===== config.mk =====
export PLATFORM = ihp-sg13g2
export DESIGN_NAME = lfsr_seq_ctrl
export DESIGN_NICKNAME = d
export VERILOG_FILES = /design/src/rtl/lfsr_seq_ctrl.sv
export SDC_FILE = /design/constraint.sdc
export NUM_CORES = 1
export LEC_CHECK = 0
export ABC_AREA = 1
export BUFFER_PORTS_ARGS = -buffer_cell sg13g2_buf_4
export CORE_MARGIN = 35
export CORE_UTILIZATION = 30
export CTS_BUF_LIST = sg13g2_buf_2
export CTS_CLUSTER_SIZE = 6
export DETAILED_ROUTE_END_ITERATION = 7
export GPL_ROUTABILITY_DRIVEN = 0
export HOLD_SLACK_MARGIN = 0.05
export PLACE_DENSITY = 0.47
export SLEW_MARGIN = 0
export SYNTH_ARGS = -nofsm -noshare
export SYNTH_HDL_FRONTEND = slang
export SYNTH_SLANG_ARGS = --single-unit

===== constraint.sdc =====
create_clock -name clk -period 0.86 [get_ports clk]
set_clock_uncertainty 0.1 [all_clocks]
set_input_delay 0.086 -clock clk [delete_from_list [all_inputs] [get_ports clk]]
set_output_delay 0.086 -clock clk [all_outputs]
set_load 0.05 [all_outputs]

===== src/rtl/lfsr_seq_ctrl.sv =====
// lfsr_seq_ctrl
//
// Generates a short burst of pseudo-random bytes with an 8-bit Fibonacci LFSR.
// It reads the seed and the tap mask from a shared register file, then writes
// N output bytes back into that register file.
//
// Register-file map (5-bit address space):
//   16        seed (a value of 0x00 is replaced by 0x01)
//   17        tap mask (0x00 is legal: zeros are shifted in)
//   18+k      output byte k, for k = 0..N-1
//
// Ports:
//   clk      in   1  single clock, rising edge
//   rst_n    in   1  asynchronous reset, active low
//   start    in   1  run request, only looked at in IDLE
//   len      in   5  byte count, latched when start is accepted (clamped to 1..14)
//   rd_data  in   8  register-file read data, combinational from r_addr
//   busy     out  1  block owns the register file (router select)
//   done     out  1  one-cycle completion pulse
//   r_addr   out  5  read address (16/17 while loading, else 0)
//   w_addr   out  5  write address (18+idx in WRITE, else 0)
//   din      out  8  write data (LFSR state in WRITE, else 0)
//   wr_en    out  1  write enable (WRITE only)
//
// Timing: the run is busy for 2+9N cycles (seed load, tap load, then 8 shifts
// plus 1 write per byte), and done pulses in the following cycle.

module lfsr_seq_ctrl (
  input  logic       clk,
  input  logic       rst_n,
  input  logic       start,
  input  logic [4:0] len,
  input  logic [7:0] rd_data,
  output logic       busy,
  output logic       done,
  output logic [4:0] r_addr,
  output logic [4:0] w_addr,
  output logic [7:0] din,
  output logic       wr_en
);

  localparam logic [4:0] SEED_ADDR = 5'd16;
  localparam logic [4:0] TAP_ADDR  = 5'd17;
  localparam logic [4:0] OUT_BASE  = 5'd18;
  localparam logic [3:0] MAX_BYTES = 4'd14;

  typedef enum logic [2:0] {
    IDLE    = 3'd0,
    LD_SEED = 3'd1,
    LD_TAP  = 3'd2,
    STEP    = 3'd3,
    WRITE   = 3'd4,
    DONE    = 3'd5
  } state_t;

  state_t     state_q, state_d;
  logic [7:0] lfsr_q, lfsr_d;
  logic [7:0] tap_q, tap_d;
  logic [2:0] bit_cnt_q, bit_cnt_d;
  logic [3:0] idx_q, idx_d;
  logic [3:0] n_q, n_d;

  // Clamp the requested length to 1..14 so that the last write lands at 31.
  function automatic logic [3:0] clamp_len(input logic [4:0] l);
    logic [3:0] r;
    if (l == 5'd0)
      r = 4'd1;
    else if (l > {1'b0, MAX_BYTES})
      r = MAX_BYTES;
    else
      r = l[3:0];
    return r;
  endfunction

  // An all-zero seed would lock most tap masks at zero, so it becomes 0x01.
  function automatic logic [7:0] fix_seed(input logic [7:0] s);
    return (s == 8'h00) ? 8'h01 : s;
  endfunction

  always_ff @(posedge clk or negedge rst_n) begin
    if (!rst_n) begin
      state_q   <= IDLE;
      lfsr_q    <= 8'h00;
      tap_q     <= 8'h00;
      bit_cnt_q <= 3'd0;
      idx_q     <= 4'd0;
      n_q       <= 4'd0;
    end else begin
      state_q   <= state_d;
      lfsr_q    <= lfsr_d;
      tap_q     <= tap_d;
      bit_cnt_q <= bit_cnt_d;
      idx_q     <= idx_d;
      n_q       <= n_d;
    end
  end

  always_comb begin
    state_d   = state_q;
    lfsr_d    = lfsr_q;
    tap_d     = tap_q;
    bit_cnt_d = bit_cnt_q;
    idx_d     = idx_q;
    n_d       = n_q;

    busy      = 1'b0;
    done      = 1'b0;
    r_addr    = 5'd0;
    w_addr    = 5'd0;
    din       = 8'h00;
    wr_en     = 1'b0;

    unique case (state_q)
      IDLE: begin
        if (start) begin
          n_d     = clamp_len(len);
          state_d = LD_SEED;
        end
      end

      LD_SEED: begin
        busy    = 1'b1;
        r_addr  = SEED_ADDR;
        lfsr_d  = fix_seed(rd_data);
        state_d = LD_TAP;
      end

      LD_TAP: begin
        busy      = 1'b1;
        r_addr    = TAP_ADDR;
        tap_d     = rd_data;
        bit_cnt_d = 3'd0;
        idx_d     = 4'd0;
        state_d   = STEP;
      end

      STEP: begin
        busy      = 1'b1;
        lfsr_d    = {lfsr_q[6:0], ^(lfsr_q & tap_q)};
        // The 3-bit counter wraps back to 0 after the eighth shift, which makes it ready for the next byte.
        bit_cnt_d = bit_cnt_q + 3'd1;
        if (bit_cnt_q == 3'd7)
          state_d = WRITE;
      end

      WRITE: begin
        busy   = 1'b1;
        wr_en  = 1'b1;
        w_addr = OUT_BASE + {1'b0, idx_q};
        din    = lfsr_q;
        if (idx_q == n_q - 4'd1) begin
          state_d = DONE;
        end else begin
          // The LFSR state carries over, so the bytes form one continuous stream.
          idx_d   = idx_q + 4'd1;
          state_d = STEP;
        end
      end

      DONE: begin
        done    = 1'b1;
        state_d = IDLE;
      end

      default: begin
        state_d = IDLE;
      end
    endcase
  end

endmodule


==> run_results.csv, run 1 <==
group,metric,value,unit
status,violations_in_the_final_reports,"negative setup slack",
synthesis,synth_simple_gate_area_frac,0.290,
flow_run,drv.max_cap_violation_count,0,
synthesis,synth_top_area_cell,"sg13g2_dfrbpq_1",
clock_network,cts_tree,"built",
global_routing,grt_overflow_total,0,
cells_and_area,insertedDiodeCount,0,
sta,max_clock_freq,822,MHz
routing,first_iter_violations,48,
placed_design,dp_hpwl,5960,µm
cells_and_area,fin_util,0.545,
sta,share_of_the_clock_period_used_by_the_worst_path,1.41,
status,outcome,"finished with violations",
sta,timing.final.ws_setup,-0.357,ns
setup_path,cp_common_cell,"sg13g2_buf_8",
routing,metal2_length,4610,µm
clock_network,worst_skew_pair.late_latency,0.25,ns
placed_design,dpl_worst_slack,-0.238,ns
routing,final_antenna_net_count,0,
synthesis,synth.top_cell.area_share,0.462,
global_routing,grtUsageTotal,0.0368,
setup_path,critPathTopFamily,"buffers and inverters",
setup_path,path_max_fanout,3,
synthesis,synth_commonest_cells,"sg13g2_nand2_1 (46), sg13g2_inv_1 (31), sg13g2_dfrbpq_1 (30), sg13g2_nor2_1 (21), sg13g2_o21ai_1 (17)",
sta,worstMarginPinSlew,0.156,ns
setup_path,worst-endpoint-arrival,1.03,ns
synthesis,post_synth_instance_area,3180,µm²
setup_path,cp.buffers_inverters,4,
sta,rsz0062_at_grt,"yes",
cells_and_area,layout.filler_cells,572,
floorplan,die_w,173,µm
min_path,hold_path_startpoint,"bit_cnt_q[2]",
synthesis,ys_seq_elements,30,
sta,max_slew_margin,0.938,
routing,dr_total_vias,1868,
routing,metal3_wirelength,3610,µm
floorplan,fp.dieH,173,µm
floorplan,io_pins,37,
synthesis,synth_flop_cell,"sg13g2_dfrbpq_1",
setup_path,timing.critical_path.to_type,"primary output",
placed_design,io_buffers,33,
sta,pins_over_their_fanout_limit,0,
synthesis,synthesis.instances,231,
synthesis,synth_comb_area_leader,"simple AND/OR/NAND/NOR gates",
min_path,hold_class,"register to register",
sta,setup-tns-final,-13.42,ns
floorplan,initial_core_util,0.315,
global_routing,number_of_antenna_violations_at_the_first_check_in_global_routing,0,
floorplan,core_area,10100,µm²
floorplan,die-area,29900,µm²
setup_path,rr_worst_depth,13,
synthesis,synth-compound-area-share,0.109,
synthesis,post-synth-top-count-cell,"sg13g2_nand2_1",
placed_design,dpl.cell_count,329,
setup_path,critical_path.max_stage_delay,0.21,ns
setup_path,worstSetupPathType,"register to primary output",
setup_path,worstPathCellList,"inv_4, nand3_1, buf_4, buf_8, a21oi_2, and2_2, buf_8",
setup_path,rr_startpoint,"state_q[1]",
sta,final.min_clock_period,1.22,ns
synthesis,synthesis.area_per_instance,13.8,µm²
power_and_ir_drop,p_per_area,1510,nW/µm²
cells_and_area,fin_cells,394,
floorplan,fp-row-count,26,
clock_network,clk_pin_slew,0.06,ns
cells_and_area,design.final.nets,405,
setup_path,critPathSlowestCell,"sg13g2_dfrbpq_2",
sta,finalSetupViolCount,48,
setup_path,cp.required,0.67,ns
sta,hold_ws,0.214,ns
synthesis,synth.distinct_cells,27,
synthesis,synth.top_cells.by_area,"sg13g2_dfrbpq_1 (46%), sg13g2_nand2_1 (10%), sg13g2_inv_1 (5.3%)",
cells_and_area,synthToLayoutAreaGrowth,72.9,%
setup_path,crit_path_start_kind,"register",
global_routing,grt_start_max_net_pins,9,
routing,totalWireLength,8240,µm
cells_and_area,drive_above_1_share,0.388,
floorplan,tapCellCount,0,
routing,wl_metal4,22,µm
clock_network,numCtsBuffers,9,
synthesis,synth_seq_area_share,0.462,
sta,finalMaxSlewViolations,0,
power_and_ir_drop,ir_worst_vdd,13.6,mV
routing,drc,0,
clock_network,cts_root_buffer,"sg13g2_buf_2",
clock_network,cts.htree.levels,3,
setup_path,critical_path_cell_count,7,
routing,drt_pre_antenna_iters,4,
clock_network,largest_buffer_count_on_any_clock_path,2,
routing,wl_per_cell,20.9,µm
sta,final-hold-violation-count,0,
power_and_ir_drop,static-leakage-power,336,nW
synthesis,parity_gate_share_of_the_synthesized_area_counting_xor_and_xnor_cells,0.0456,
min_path,worstHoldPathCells,2,
clock_network,cts.sinks,30,
synthesis,yosys_warnings,1,
global_routing,grt_first_pass_wirelength,12500,µm
setup_path,setup.worst_path.start,"state_q[1]",
routing,via_per_inst,4.74,
global_routing,first_global_vias,1975,
synthesis,multiplexer_area_fraction_after_synthesis,0,
-- kinds of logic after synthesis --
| kind of cell | after synthesis |
|---|---|
| AND/OR/NAND/NOR | 111 |
| flip-flops | 30 |
| other | 1 |
| XOR/XNOR | 10 |
| buffers and inverters | 43 |
| AO/OA/AOI/OAI | 36 |
-- worst paths after layout --
check                               end  slack [ns]
max                           w_addr[3]       -0.36
min                        bit_cnt_q[2]        0.21
max reg2reg                bit_cnt_q[1]       -0.34
min reg2reg                bit_cnt_q[2]        0.21
max in group asynchronous      tap_q[1]        0.11
min in group asynchronous      idx_q[0]        0.34
-- metal layers --
| layer | up-vias | share of wire | track usage |
|---|---|---|---|
| Metal2 | 791 | 0.56 | 0.0907 |
| Metal1 | 1069 | - | - |
| Metal5 | - | 0 | 0 |
| Metal3 | 8 | 0.44 | 0.0597 |
| Metal4 | 0 | 0.0027 | 0 |
-- where the power goes --
group	internal (mW)	switching, mW
logic	2.41	2.23
clock network	0.322	0.378
registers	2.76	0.230
-- worst reg2reg max path, stage delays in order, from the launching register on --
cell             delay, ns
sg13g2_dfrbpq_2       0.21
sg13g2_inv_4          0.03
sg13g2_buf_2          0.08
sg13g2_nor2_2         0.06
sg13g2_inv_2          0.04
sg13g2_buf_1          0.07
sg13g2_buf_1          0.06
sg13g2_buf_1          0.06
sg13g2_buf_1          0.06
sg13g2_buf_1          0.07
sg13g2_nor2_2         0.08
sg13g2_buf_1          0.08
sg13g2_nor2_1         0.03
sg13g2_nor2_1         0.05
-- stage by stage --
stage | instance area [µm²] | total power [mW]
global placement | 4250 | 6.25
detailed placement | 4250 | 6.25
global route | 5500 | 8.82
floorplan | 3330 | 5.11
CTS | 5210 | 7.91
finish | 5500 | 8.33
-- registers in the layout (all words and copies together) (netlist names) --
register and cells:
state_q 3, n_q 4, lfsr_q 8, tap_q 8, bit_cnt_q 3, idx_q 4
-- area by class of cell --
type,count,area (µm²),share of cell area
repair buffers,153,2040,0.371
multi-input cells,157,1600,0.290
flip-flops and latches,30,1480,0.269
inverters,35,223,0.0406
clock buffers,14,127,0.0231
tie cells,3,21.8,0.00396
clock inverters,2,10.9,0.00198
-- cell usage in the layout, fill, tap and decap left out, drive strengths merged --
cell type    instances
and2                 1
o21ai               17
nand2               54
nand3               15
a21oi               13
xnor2                6
buf                152
a221oi               1
nor3                 4
dfrbpq              30
nand2b               1
a22oi                5
nor2                27
inv                 37
tielo                3
xor2                 4
nand4                3
dlygate4sd3         15
nor2b                6
-- repair_timing --
item                                    4_1_cts  5_1_grt
setup buffers                                26       13
resized for setup                            62       28
hold endpoints to repair                     25        0
pin swaps                                    24       18
hold buffers                                 15        0
endpoints found under the setup margin       48       48
No activity file was read; power rests on OpenSTA's default activity.
==> inputs of run 2 (changes only) <==
--- a/config.mk
+++ b/config.mk
@@ -9,3 +9,3 @@
 export BUFFER_PORTS_ARGS = -buffer_cell sg13g2_buf_4
-export CORE_MARGIN = 35
+export CORE_MARGIN = 30
 export CORE_UTILIZATION = 30
--- a/constraint.sdc
+++ b/constraint.sdc
@@ -4,2 +4,2 @@
 set_output_delay 0.086 -clock clk [all_outputs]
-set_load 0.05 [all_outputs]
+set_load 0.01 [all_outputs]
==> run_results.csv, run 2 (same netlist as run 1, synthesis figures left out) <==
group,metric,value,unit
setup_path,worst-endpoint-arrival,1.03,ns
floorplan,io_pins,37,
global_routing,grt_start_max_net_pins,9,
floorplan,fp-row-count,27,
power_and_ir_drop,clockPowerShare,0.081,
setup_path,rrSetupSlack,-0.35,ns
sta,max_clock_freq,820,MHz
power_and_ir_drop,power.sequential.fraction,0.357,
power_and_ir_drop,cell_internal_pwr,5.78,mW
cells_and_area,synthToLayoutAreaGrowth,75.0,%
sta,timing.final.ws_setup,-0.359,ns
floorplan,tapCellCount,0,
sta,share_of_the_clock_period_used_by_the_worst_path,1.42,
cells_and_area,layout.filler_cells,633,
floorplan,die-area,26600,µm²
sta,setup-tns-final,-12.81,ns
power_and_ir_drop,p_per_area,1510,nW/µm²
power_and_ir_drop,ir_worst_vdd,15.6,mV
cells_and_area,area.sequential,1480,µm²
clock_network,largest_buffer_count_on_any_clock_path,2,
setup_path,crit-reg2reg-capture,"lfsr_q[5]",
cells_and_area,commonest_non_fill_non_tap_cells_in_the_layout,"sg13g2_buf_1 (71), sg13g2_nand2_1 (34), sg13g2_buf_2 (33), sg13g2_inv_1 (28), sg13g2_buf_8 (25)",
cells_and_area,postLayoutCellArea,5570,µm²
global_routing,grt_first_pass_wirelength,13000,µm
sta,pins_over_their_fanout_limit,0,
cells_and_area,insertedDiodeCount,0,
setup_path,crit_path_start_kind,"register",
cells_and_area,design.final.nets,411,
placed_design,dp_hpwl,6060,µm
routing,drt_pre_antenna_iters,4,
placed_design,io_buffers,33,
sta,rsz0062_at_grt,"yes",
routing,final_antenna_net_count,0,
sta,max_slew_margin,0.936,
clock_network,clk_pin_slew,0.05,ns
setup_path,cp.required,0.67,ns
clock_network,numCtsBuffers,9,
cells_and_area,biggestRegsByFlops,"lfsr_q x8, tap_q x8",
routing,totalWireLength,8430,µm
floorplan,fp.dieH,163,µm
power_and_ir_drop,net-switching-power,2.62,mW
routing,first_iter_violations,61,
sta,finalSetupViolCount,48,
clock_network,cts_tree,"built",
clock_network,cts_root_buffer,"sg13g2_buf_2",
clock_network,cts.htree.levels,3,
power_and_ir_drop,comb_power_share,0.562,
cells_and_area,drive_above_1_share,0.415,
placed_design,detailed_place.area,4230,µm²
flow_run,drv.max_cap_violation_count,0,
status,outcome,"finished with violations",
routing,dr_total_vias,1942,
cells_and_area,multiInputGateArea,1610,µm²
global_routing,grt_overflow_total,0,
sta,finalMaxSlewViolations,0,
setup_path,worstSetupPathType,"register to primary output",
routing,via_per_inst,4.86,
setup_path,setup.worst_path.end,"w_addr[3]",
routing,wl_per_cell,21.1,µm
min_path,hold_class,"register to register",
setup_path,setup.worst_path.start,"state_q[0]",
setup_path,rr_worst_depth,11,
sta,final.min_clock_period,1.22,ns
sta,hold_ws,0.210,ns
sta,worstMarginPinSlew,0.160,ns
global_routing,grtUsageTotal,0.0442,
clock_network,worst_skew_pair.late_latency,0.25,ns
setup_path,rr_startpoint,"state_q[0]",
status,violations_in_the_final_reports,"negative setup slack",
floorplan,core_area,10500,µm²
setup_path,timing.critical_path.to_type,"primary output",
cells_and_area,commonest_non_fill_non_tap_cell_in_the_layout,"sg13g2_buf_1",
floorplan,initial_core_util,0.304,
setup_path,path_max_fanout,2,
global_routing,first_global_vias,2051,
sta,final-hold-violation-count,0,
global_routing,number_of_antenna_violations_at_the_first_check_in_global_routing,0,
cells_and_area,fin_util,0.531,
floorplan,die_w,163,µm
clock_network,cts.sinks,30,
power_and_ir_drop,static-leakage-power,353,nW
routing,drc,0,
power_and_ir_drop,total_power,8.40,mW
power_and_ir_drop,switching_share,0.312,
run 2: power groups by stage:
stage | registers, mW | logic (mW) | clock network (mW)
detailed placement | 3.02 | 2.99 | 0
floorplan | 3.02 | 1.74 | 0
finish | 3.00 | 4.72 | 0.678
global route | 3.04 | 5.17 | 0.766
CTS | 2.99 | 4.27 | 0.706
global placement | 3.01 | 2.97 | 0
run 2: cell type report:
cell class / instances / share of cell area
multi-input cells: 157 / 0.289
tie cells: 3 / 0.00391
flip-flops and latches: 30 / 0.266
clock buffers: 14 / 0.0228
inverters: 35 / 0.0398
repair buffers: 159 / 0.377
clock inverters: 2 / 0.00196
run 2: worst min-delay path by stage:
stage | startpoint | end | cells after the start
after detailed placement | rd_data[4] | lfsr_q[4] | 3
after global routing | tap_q[2] | tap_q[2] | 2
after floorplan | rst_n | bit_cnt_q[0] | 0
final | tap_q[2] | tap_q[2] | 2
after global placement | rd_data[6] | lfsr_q[6] | 3
after CTS | tap_q[4] | tap_q[4] | 2
run 2: metrics by stage:
| stage | instances | setup WS, ns |
|---|---|---|
| 3_3_place_gp | 332 | -0.245 |
| 3_5_place_dp | 332 | -0.240 |
| 5_1_grt | 400 | -0.455 |
| 2_1_floorplan | 233 | -0.125 |
| 6_report | 400 | -0.359 |
| 4_1_cts | 394 | -0.399 |
run 2: timing repair:
item / CTS / global route
hold buffers: 15 / 0
pin swaps: 17 / 17
hold endpoints to repair: 25 / 0
resized for setup: 68 / 54
setup endpoints to repair: 48 / 48
setup buffers: 44 / 17
run 2: routing by layer:
metal	part of all wire	global-route usage	routed length, µm	vias up
Metal5	0	0	0	-
Metal4	0.021	0	180	0
Metal3	0.40	0.0663	3390	32
Metal2	0.58	0.116	4850	822
Metal1	-	-	-	1088
run 2: worst max-delay path, stage by stage (launching register included):
cell and delay [ns]:
sg13g2_dfrbpq_2 0.20, sg13g2_inv_4 0.02, sg13g2_nand3_1 0.07, sg13g2_buf_4 0.10
sg13g2_buf_8 0.08, sg13g2_a21oi_2 0.06, sg13g2_and2_2 0.11, sg13g2_buf_2 0.08
sg13g2_buf_8 0.07
==> inputs of run 3 (changes only) <==
Settings changed: PLACE_DENSITY 0.47 to 0.45.
Clock period 0.86 ns to 1.3 ns, I/O delays scaled along.
==> run_results.csv, run 3 (same netlist as run 1, synthesis figures left out) <==
group,metric,value,unit
status,outcome,"finished, final reports clean",
floorplan,fp-row-count,27,
setup_path,worstPathCellList,"inv_4, nand3_1, buf_2, buf_2, a21oi_2, and2_2, buf_8",
routing,drc,0,
clock_network,cts.sinks,30,
floorplan,initial_core_util,0.304,
setup_path,worst-endpoint-arrival,1.05,ns
sta,hold_ws,0.209,ns
sta,share_of_the_clock_period_used_by_the_worst_path,0.983,
power_and_ir_drop,p_per_area,961,nW/µm²
routing,first_iter_violations,53,
floorplan,die_w,163,µm
clock_network,cts.htree.levels,3,
power_and_ir_drop,total_power,4.02,mW
power_and_ir_drop,ir_worst_vdd,9.30,mV
sta,finalSetupViolCount,0,
cells_and_area,fin_util,0.399,
cells_and_area,design.final.nets,325,
setup_path,cp.required,1.07,ns
setup_path,critical_path.max_stage_delay,0.22,ns
min_path,hold_class,"register to register",
global_routing,grtUsageTotal,0.0400,
flow_run,drv.max_cap_violation_count,0,
global_routing,number_of_antenna_violations_at_the_first_check_in_global_routing,0,
setup_path,worstSetupPathType,"register to primary output",
cells_and_area,synthToLayoutAreaGrowth,31.4,%
routing,final_antenna_net_count,0,
global_routing,grt_overflow_total,0,
clock_network,numCtsBuffers,9,
routing,drt_pre_antenna_iters,4,
cells_and_area,biggestRegsByFlops,"lfsr_q x8, tap_q x8",
sta,final.min_clock_period,1.28,ns
floorplan,core_area,10500,µm²
cells_and_area,commonest_non_fill_non_tap_cells_in_the_layout,"sg13g2_nand2_1 (46), sg13g2_buf_4 (33), sg13g2_inv_1 (32), sg13g2_dfrbpq_1 (27), sg13g2_nor2_1 (20)",
setup_path,cp_common_cell,"sg13g2_buf_2",
clock_network,worst_skew_pair.late_latency,0.24,ns
global_routing,grt_first_pass_wirelength,11600,µm
sta,rsz0062_at_grt,"yes",
routing,via_per_inst,5.39,
placed_design,io_buffers,33,
sta,max_clock_freq,783,MHz
setup_path,timing.critical_path.to_type,"primary output",
cells_and_area,drive_above_1_share,0.249,
setup_path,crit_path_start_kind,"register",
power_and_ir_drop,static-leakage-power,415,nW
placed_design,dp_hpwl,5800,µm
setup_path,rrSetupSlack,0.05,ns
cells_and_area,commonest_non_fill_non_tap_cell_in_the_layout,"sg13g2_nand2_1",
routing,totalWireLength,7420,µm
sta,finalMaxSlewViolations,0,
clock_network,cts_tree,"built",
clock_network,cts_root_buffer,"sg13g2_buf_2",
clock_network,clk_pin_slew,0.05,ns
clock_network,largest_buffer_count_on_any_clock_path,2,
routing,wl_per_cell,24.0,µm
floorplan,tapCellCount,0,
setup_path,critPathSlowestCell,"sg13g2_dfrbpq_2",
sta,max_slew_margin,0.907,
routing,dr_total_vias,1666,
setup_path,path_max_fanout,4,
cells_and_area,insertedDiodeCount,0,
floorplan,fp.dieH,163,µm
floorplan,die-area,26600,µm²
sta,final-hold-violation-count,0,
sta,worstMarginPinSlew,0.232,ns
global_routing,first_global_vias,1829,
sta,pins_over_their_fanout_limit,0,
global_routing,grt_start_max_net_pins,9,
floorplan,io_pins,37,
## run 3: layout make-up
class                      instances  area (µm²)
clock buffer                       9        81.6
clock inverter                     2        10.9
fill                             693        6300
inverter                          35         207
multi-input combinational        157        1430
sequential                        30        1480
tie                                3        21.8
timing repair buffer              73         954
## run 3: path summary, 6_finish.rpt
check,start,end,cells after the start
hold reg to reg,tap_q[3],tap_q[3],2
hold / removal,tap_q[3],tap_q[3],2
setup / recovery,state_q[1],w_addr[3],7
setup reg to reg,state_q[2],n_q[2],6
min in group asynchronous,rst_n,idx_q[0],2
max in group asynchronous,rst_n,tap_q[6],3
## run 3: routing by layer
layer,routed length [µm],global-route usage
Metal2,4070,0.0994
Metal3,3260,0.0637
Metal5,1,0
Metal4,83,0.000852
## run 3: worst max-delay path: cells and delay by family, from the launching register on
family	cells	cell delay, ns
compound gates	1	0.07
buf+inv	4	0.28
flops	1	0.22
simple gates	2	0.23
## run 3: report_power, final
group,switching [mW],internal [mW],total (mW)
registers,0.200,1.82,2.02
clock network,0.221,0.140,0.361
logic,0.896,0.742,1.64
## run 3: stage by stage
step                area [µm²]  setup WS [ns]  cells  setup TNS [ns]
floorplan                 3200          0.280    233               0
global placement          3680          0.117    271               0
detailed placement        3680          0.118    271               0
CTS                       4080        0.00210    302               0
global route              4180        -0.0517    309          -0.101
finish                    4180         0.0221    309               0
## run 3: repair_timing
action	in CTS	in global routing
gates resized for setup	7	12
setup endpoints to repair	11	14
setup buffers	4	7
hold endpoints to repair	24	0
hold buffers	16	0
pin swaps	2	2
